--- src/rtl/fp_addsub_pipe.sv ---
// Four-stage pipelined floating-point adder/subtractor with generic exponent and fraction widths,
// valid/ready backpressure, a sideband tag, round-to-nearest-even and IEEE-style special values.
module fp_addsub_pipe #(
    parameter int EXP_W = 8,
    parameter int MAN_W = 23,
    parameter int TAG_W = 4
) (
    input  logic                 clk,
    input  logic                 reset,
    input  logic                 in_valid,
    output logic                 in_ready,
    input  logic [EXP_W+MAN_W:0] a,
    input  logic [EXP_W+MAN_W:0] b,
    input  logic                 op_sub,
    input  logic [TAG_W-1:0]     in_tag,
    output logic                 out_valid,
    input  logic                 out_ready,
    output logic [EXP_W+MAN_W:0] result,
    output logic [TAG_W-1:0]     out_tag,
    output logic                 flag_invalid,
    output logic                 flag_overflow,
    output logic                 flag_inexact
);
    localparam int W  = 1 + EXP_W + MAN_W;
    localparam int SW = MAN_W + 1;          // significand with hidden bit
    localparam int AW = MAN_W + 3;          // aligned significand plus guard and round
    localparam int FW = MAN_W + 4;          // aligned significand plus guard, round, sticky
    localparam int EW = EXP_W + 2;          // signed working exponent
    localparam logic [EXP_W-1:0]        EXP_ONES = '1;
    localparam logic signed [EW-1:0]    EMAX     = {2'b00, {EXP_W{1'b1}}};
    localparam logic [W-1:0] QNAN = {1'b0, {EXP_W{1'b1}}, 1'b1, {(MAN_W-1){1'b0}}};

    function automatic int lzc(input logic [FW-1:0] v);
        int n;
        n = FW;
        for (int i = 0; i < FW; i++)
            if (v[i]) n = FW - 1 - i;
        return n;
    endfunction

    function automatic logic [SW:0] round_rne(input logic [FW-1:0] n);
        logic up;
        up = n[2] & (n[3] | n[1] | n[0]);
        return {1'b0, n[FW-1:3]} + {{SW{1'b0}}, up};
    endfunction

    // Returns {overflow, inexact, packed word}; out-of-range exponents saturate to inf or flush to zero.
    function automatic logic [W+1:0] saturate_pack(input logic sign, input logic signed [EW-1:0] e,
                                                   input logic [MAN_W-1:0] frac, input logic inexact);
        if (e >= EMAX)
            return {2'b11, sign, EXP_ONES, {MAN_W{1'b0}}};
        if (e[EW-1] || e == '0)
            return {2'b01, sign, {(EXP_W+MAN_W){1'b0}}};
        return {1'b0, inexact, sign, e[EXP_W-1:0], frac};
    endfunction

    logic stall, adv;
    logic vld_p0, vld_p1, vld_p2, vld_p3, vld_p4;

    assign stall    = vld_p4 && !out_ready;
    assign adv      = !stall;
    assign in_ready = adv;

    always_ff @(posedge clk) begin
        if (reset) begin
            vld_p0 <= 1'b0;
            vld_p1 <= 1'b0;
            vld_p2 <= 1'b0;
            vld_p3 <= 1'b0;
        end else if (adv) begin
            vld_p0 <= in_valid;
            vld_p1 <= vld_p0;
            vld_p2 <= vld_p1;
            vld_p3 <= vld_p2;
        end
    end

    // ---- p0: input capture ----
    logic [W-1:0]     a_p0, b_p0;
    logic             sub_p0;
    logic [TAG_W-1:0] tag_p0;

    always_ff @(posedge clk) begin
        if (adv) begin
            a_p0   <= a;
            b_p0   <= b;
            sub_p0 <= op_sub;
            tag_p0 <= in_tag;
        end
    end

    // ---- S1: unpack, classify, order by magnitude ----
    logic             sa, sb, a_zero, b_zero, a_inf, b_inf, a_nan, b_nan, swap;
    logic             spec_any, spec_inv;
    logic [EXP_W-1:0] ea, eb;
    logic [MAN_W-1:0] fa, fb;
    logic [W-1:0]     spec_res;

    always_comb begin
        sa       = a_p0[W-1];
        ea       = a_p0[W-2:MAN_W];
        sb       = b_p0[W-1] ^ sub_p0;
        eb       = b_p0[W-2:MAN_W];
        a_zero   = (ea == '0);
        b_zero   = (eb == '0);
        fa       = a_zero ? '0 : a_p0[MAN_W-1:0];
        fb       = b_zero ? '0 : b_p0[MAN_W-1:0];
        a_inf    = (ea == EXP_ONES) && (fa == '0);
        b_inf    = (eb == EXP_ONES) && (fb == '0);
        a_nan    = (ea == EXP_ONES) && (fa != '0);
        b_nan    = (eb == EXP_ONES) && (fb != '0);
        swap     = {eb, fb} > {ea, fa};
        spec_any = a_nan | b_nan | a_inf | b_inf;
        spec_inv = 1'b0;
        spec_res = QNAN;
        if (a_nan || b_nan) begin
            spec_res = QNAN;
        end else if (a_inf && b_inf) begin
            if (sa != sb) spec_inv = 1'b1;
            else          spec_res = {sa, EXP_ONES, {MAN_W{1'b0}}};
        end else if (a_inf) begin
            spec_res = {sa, EXP_ONES, {MAN_W{1'b0}}};
        end else if (b_inf) begin
            spec_res = {sb, EXP_ONES, {MAN_W{1'b0}}};
        end
    end

    logic             sx_p1, eff_sub_p1, zsign_p1, spec_p1, inv_p1;
    logic [EXP_W-1:0] ex_p1, d_p1;
    logic [SW-1:0]    sigx_p1, sigy_p1;
    logic [W-1:0]     spres_p1;
    logic [TAG_W-1:0] tag_p1;

    always_ff @(posedge clk) begin
        if (adv) begin
            sx_p1      <= swap ? sb : sa;
            ex_p1      <= swap ? eb : ea;
            sigx_p1    <= swap ? {~b_zero, fb} : {~a_zero, fa};
            sigy_p1    <= swap ? {~a_zero, fa} : {~b_zero, fb};
            d_p1       <= swap ? eb - ea : ea - eb;
            eff_sub_p1 <= sa ^ sb;
            zsign_p1   <= sa & sb;
            spec_p1    <= spec_any;
            inv_p1     <= spec_inv;
            spres_p1   <= spec_res;
            tag_p1     <= tag_p0;
        end
    end

    // ---- S2: align the smaller operand ----
    logic [2*AW-1:0] wide;
    logic [AW-1:0]   yal;
    logic            ysticky;

    always_comb begin
        wide    = {sigy_p1, 2'b00, {AW{1'b0}}} >> d_p1;
        yal     = wide[2*AW-1:AW];
        ysticky = |wide[AW-1:0];
        if (int'(d_p1) >= AW) begin
            yal     = '0;
            ysticky = |sigy_p1;
        end
    end

    logic             sx_p2, eff_sub_p2, zsign_p2, spec_p2, inv_p2;
    logic [EXP_W-1:0] ex_p2;
    logic [FW-1:0]    xext_p2, yext_p2;
    logic [W-1:0]     spres_p2;
    logic [TAG_W-1:0] tag_p2;

    always_ff @(posedge clk) begin
        if (adv) begin
            sx_p2      <= sx_p1;
            ex_p2      <= ex_p1;
            xext_p2    <= {sigx_p1, 3'b000};
            yext_p2    <= {yal, ysticky};
            eff_sub_p2 <= eff_sub_p1;
            zsign_p2   <= zsign_p1;
            spec_p2    <= spec_p1;
            inv_p2     <= inv_p1;
            spres_p2   <= spres_p1;
            tag_p2     <= tag_p1;
        end
    end

    // ---- S3: add or subtract, normalise ----
    logic [FW:0]            sum;
    logic [FW-1:0]          diff, norm;
    logic signed [EW-1:0]   ex_s, e_n;
    logic                   zero;
    int                     lz;

    always_comb begin
        ex_s = signed'({2'b00, ex_p2});
        sum  = {1'b0, xext_p2} + {1'b0, yext_p2};
        diff = xext_p2 - yext_p2;
        lz   = lzc(diff);
        norm = sum[FW-1:0];
        e_n  = ex_s;
        zero = (sum == '0);
        if (eff_sub_p2) begin
            norm = diff << lz;
            e_n  = ex_s - signed'(EW'(lz));
            zero = (diff == '0);
        end else if (sum[FW]) begin
            norm = {sum[FW:2], sum[1] | sum[0]};
            e_n  = ex_s + signed'({{(EW-1){1'b0}}, 1'b1});
        end
    end

    logic                 sx_p3, zero_p3, zsign_p3, spec_p3, inv_p3;
    logic signed [EW-1:0] e_p3;
    logic [FW-1:0]        norm_p3;
    logic [W-1:0]         spres_p3;
    logic [TAG_W-1:0]     tag_p3;

    always_ff @(posedge clk) begin
        if (adv) begin
            sx_p3    <= sx_p2;
            e_p3     <= e_n;
            norm_p3  <= norm;
            zero_p3  <= zero;
            zsign_p3 <= zsign_p2;
            spec_p3  <= spec_p2;
            inv_p3   <= inv_p2;
            spres_p3 <= spres_p2;
            tag_p3   <= tag_p2;
        end
    end

    // ---- S4: round, pack, resolve specials ----
    logic [SW:0]          rm;
    logic signed [EW-1:0] e_r;
    logic [MAN_W-1:0]     frac;
    logic [W+1:0]         pk;
    logic [W-1:0]         res_d;
    logic                 inv_d, ovf_d, inx_d;

    always_comb begin
        rm    = round_rne(norm_p3);
        e_r   = e_p3 + signed'({{(EW-1){1'b0}}, rm[SW]});
        frac  = rm[SW] ? rm[MAN_W:1] : rm[MAN_W-1:0];
        pk    = saturate_pack(sx_p3, e_r, frac, |norm_p3[2:0]);
        res_d = pk[W-1:0];
        ovf_d = pk[W+1];
        inx_d = pk[W];
        inv_d = 1'b0;
        if (spec_p3) begin
            res_d = spres_p3;
            inv_d = inv_p3;
            ovf_d = 1'b0;
            inx_d = 1'b0;
        end else if (zero_p3) begin
            res_d = {zsign_p3, {(W-1){1'b0}}};
            ovf_d = 1'b0;
            inx_d = 1'b0;
        end
    end

    logic [W-1:0]     res_p4;
    logic [TAG_W-1:0] tag_p4;
    logic             inv_p4, ovf_p4, inx_p4;

    always_ff @(posedge clk) begin
        if (reset) begin
            vld_p4 <= 1'b0;
            res_p4 <= '0;
            tag_p4 <= '0;
            inv_p4 <= 1'b0;
            ovf_p4 <= 1'b0;
            inx_p4 <= 1'b0;
        end else if (adv) begin
            vld_p4 <= vld_p3;
            res_p4 <= res_d;
            tag_p4 <= tag_p3;
            inv_p4 <= inv_d;
            ovf_p4 <= ovf_d;
            inx_p4 <= inx_d;
        end
    end

    assign out_valid     = vld_p4;
    assign result        = res_p4;
    assign out_tag       = tag_p4;
    assign flag_invalid  = inv_p4;
    assign flag_overflow = ovf_p4;
    assign flag_inexact  = inx_p4;
endmodule

--- config.mk ---
export PLATFORM = ihp-sg13g2
export DESIGN_NAME = fp_addsub_pipe
export DESIGN_NICKNAME = d
export VERILOG_FILES = /design/src/rtl/fp_addsub_pipe.sv
export SDC_FILE = /design/constraint.sdc
export NUM_CORES = 1
export LEC_CHECK = 0
export BUFFER_PORTS_ARGS = -buffer_cell sg13g2_buf_2
export CORE_UTILIZATION = 45
export DETAILED_ROUTE_END_ITERATION = 10
export PLACE_DENSITY = 0.72
export SETUP_SLACK_MARGIN = 0.4
export SLEW_MARGIN = 0
export SYNTH_ARGS = -nofsm -noshare
export SYNTH_HDL_FRONTEND = slang
export SYNTH_SLANG_ARGS = --single-unit
--- constraint.sdc ---
create_clock -name clk -period 3.8 [get_ports clk]
set_clock_uncertainty 0.05 [all_clocks]
set_input_delay 0.57 -clock clk [delete_from_list [all_inputs] [get_ports clk]]
set_output_delay 0.57 -clock clk [all_outputs]
set_load 0.03 [all_outputs]
==> impl_metrics.env <==
export IMPL_rsz0062_at_grt="yes"
export IMPL_gp_congestion=0.511
export IMPL_design_die_area_sq_mm=0.115
export IMPL_fmax_mhz=306
export IMPL_ys_ff_latch=306
export IMPL_cts_root_buf="buf_16"
export IMPL_start_util=0.458
export IMPL_drcViolationCount=0
export IMPL_die_w_microns=338
export IMPL_numCtsBuffers=48
export IMPL_grt_overflow_total=0
export IMPL_pwr_density_cell_mw_per_mm2=237
export IMPL_grt_pass1_wl_mm=129
export IMPL_via_per_inst=6.24
export IMPL_crit_path_end_kind="register"
export IMPL_htreeDepth=3
export IMPL_pin_count=114
export IMPL_tap_cells=0
export IMPL_total_leakage_power_nw=3000
export IMPL_drt_iter0_markers=1421
export IMPL_arrival_ns=3.38
export IMPL_fanout_violations=0
export IMPL_hold_viol=0
export IMPL_wl_per_cell_microns=25.4
export IMPL_dpl_cell_count=3182
export IMPL_yosys_warnings=1
export IMPL_status="finished, final reports clean"
export IMPL_wl_metal4_mm=4.64
export IMPL_antenna_cells=0
export IMPL_tns_ns=0
export IMPL_criticalPathCategory="register to register"
export IMPL_ys_seq_area_frac=0.362
export IMPL_dr_wl_metal3_mm=37.2
export IMPL_grt_pass1_vias=19900
export IMPL_port_buffers=113
export IMPL_tritoncts="built"
export IMPL_hold_class="register to register"
export IMPL_wl_mm=83.6
export IMPL_setup_viol=0
export IMPL_path_cells="nor2b_2, a221oi_1, o21ai_1, buf_2, xnor2_1, o21ai_1, nand2_1, a221oi_1, a21oi_1, a221oi_1, nor4_2, nor4_2, nor2_2, buf_2, buf_8, mux2_1, mux4_1, a221oi_1, o21ai_1"
export IMPL_pre_cts_ws_ns=0.219
export IMPL_ant_nets=0
export IMPL_grtUsageTotal=0.0923
export IMPL_regToRegStartpoint="xext_p2[3]"
export IMPL_topRoutingLayerUsed="Metal4"
export IMPL_core_sq_mm=0.0904
export IMPL_finalNonFillerCells=3286
export IMPL_area_growth_pct=11.3
export IMPL_fin_crit_sh=0.861
export IMPL_finalMaxSlewViolations=0
export IMPL_hpwl_mm=67.0
export IMPL_worstPathRequired_ns=3.90
export IMPL_worst_path_max_delay_cell="a221oi_1"
export IMPL_yosysTopAreaCell="dfrbpq_1"
export IMPL_min_from="sigx_p1[16]"
export IMPL_first_pass_iters=5
export IMPL_postSynthCellCount=2881
export IMPL_worstSetupStartpoint="xext_p2[3]"
export IMPL_post_route_min_period_ns=3.27
export IMPL_synth_top_area_share=0.362
export IMPL_startpoint_type="register"
export IMPL_clock_sinks=306
export IMPL_wirelength_metal2_mm=41.8
export IMPL_drive_above_1_share=0.0791
export IMPL_antenna_found_initial=0
export IMPL_cp_common_cell="a221oi_1"
export IMPL_stdcell_area_sq_mm=0.0461
export IMPL_synth_area_leaders="dfrbpq_1, mux2_1, o21ai_1, nand2_1, buf_1"
export IMPL_drv_cap=0
export IMPL_path_clk_slew_ns=0.03
export IMPL_nets=3359
export IMPL_critical_path_max_stage_delay_ns=0.33
export IMPL_dr_total_vias=20500
export IMPL_detailed_place_area_sq_mm=0.0433
export IMPL_clk_latency_ns=0.28
export IMPL_timing_final_ws_setup_ns=0.528
export IMPL_max_clock_path_buffers=3
export IMPL_grt_max_degree=9
export IMPL_avgSynthCellArea_sq_um=14.4
export IMPL_syn_cell_area_sq_mm=0.0414
export IMPL_max_slew_margin_rel=0.829
export IMPL_vdd_ir_drop_max_mv=4.91
export IMPL_die_height_microns=338
export IMPL_num_rows=79
export IMPL_worstPathMaxFanout=8
export IMPL_synth_cell_types=41
export IMPL_worst_pin_slew_ns=0.429
==> metrics by stage <==
| stage | utilization | total power (W) | hold slack (ns) |
|---|---|---|---|
| finish | 0.510 | 0.0109 | 0.222 |
| global route | 0.510 | 0.0114 | 0.245 |
| CTS | 0.505 | 0.0109 | 0.231 |
| detailed placement | 0.479 | 0.00792 | 0.225 |
| global placement | 0.479 | 0.00789 | 0.222 |
| floorplan | - | 0.00731 | 0.212 |
==> where the power goes <==
group | switching (W) | internal, W
sequential | 0.000301 | 0.00487
clock | 0.000996 | 0.00191
combinational | 0.00163 | 0.00120
==> final timing paths <==
| path | endpoint | slack [ns] | depth (start not counted) |
|---|---|---|---|
| worst max-delay path | norm_p3[24] | 0.53 | 19 |
| worst min-delay path | xext_p2[19] | 0.22 | 2 |
| worst max register to register | norm_p3[24] | 0.53 | 19 |
| worst min register to register | xext_p2[19] | 0.22 | 2 |
==> placed cells by master (no fill, tap or decap), types with 44 or more instances in the layout <==
cell,synthesis,routed
nand2b_1,72,71
tiehi,1,306
nand2_1,349,348
a21o_1,46,46
buf_1,255,255
and2_1,68,66
a22oi_1,69,69
inv_1,96,94
o21ai_1,310,310
nor2_1,217,215
a221oi_1,47,47
mux2_1,264,263
a21oi_1,174,172
or2_1,44,44
buf_2,59,139
dfrbpq_1,306,297
nor3_1,78,78
buf_16,2,50
xnor2_1,77,77
nand3_1,61,61
==> sequential cells by signal, summed over array words and instances (netlist names), 2 cells and up <==
signal and cells:
norm_p3 27, ex_p1 8, tag_p1 4, result 32, spres_p2 2, b_p0 32, d_p1 8, sigy_p1 24
yext_p2 27, tag_p3 4, a_p0 32, spres_p3 2, spres_p1 2, e_p3 10, ex_p2 8, tag_p2 4
xext_p2 24, out_tag 4, tag_p0 4, sigx_p1 24
==> layout make-up <==
type / count / area (sq um)
clock buffer: 50 / 2270
fill: 5316 / 44300
inverter: 97 / 533
multi-input combinational: 2125 / 22800
sequential: 306 / 15000
tie: 306 / 2220
timing repair buffer: 402 / 3260
==> cells in the mapped netlist (all sizes together) <==
cell / number
nand2b: 72
or3: 16
mux2: 266
nand3b: 15
buf: 352
nor2b: 35
a221oi: 47
a21oi: 186
a22oi: 69
inv: 97
xnor2: 77
and4: 14
and2: 68
nand2: 354
mux4: 12
nor4: 35
and3: 14
dfrbpq: 306
or2: 44
o21ai: 310
xor2: 31
a21o: 47
tiehi: 1
nand3: 61
or4: 15
nor2: 224
nand4: 33
nor3: 80
==> critical path: cells and delay by family, from the launching register on <==
kind,cells,cell delay (ns)
simple gates,5,0.62
buf+inv,3,0.33
flops,1,0.24
mux,2,0.42
compound gates,8,1.36
xor+xnor,1,0.12
==> cells by family after synthesis <==
family	Yosys count	synth area share
XOR/XNOR	108	0.0378
flip-flops	306	0.362
buffers and inverters	449	0.0885
AND/OR/NAND/NOR	1080	0.225
AO/OA/AOI/OAI	659	0.159
multiplexers	278	0.128
other	1	0.000175
==> layer usage <==
| metal | global-route usage | vias up |
|---|---|---|
| Metal5 | 0 | - |
| Metal2 | 0.224 | 9243 |
| Metal1 | - | 10600 |
| Metal4 | 0.00352 | 0 |
| Metal3 | 0.149 | 658 |
==> what timing repair did <==
item                                    4_1_cts  5_1_grt
setup buffers                                11       43
pin swaps                                     7       40
endpoints found under the setup margin       55       66
gates resized for setup                       4       39
cloned                                        0        0
hold buffers                                  0        0
No activity file was read; power rests on OpenSTA's default activity.
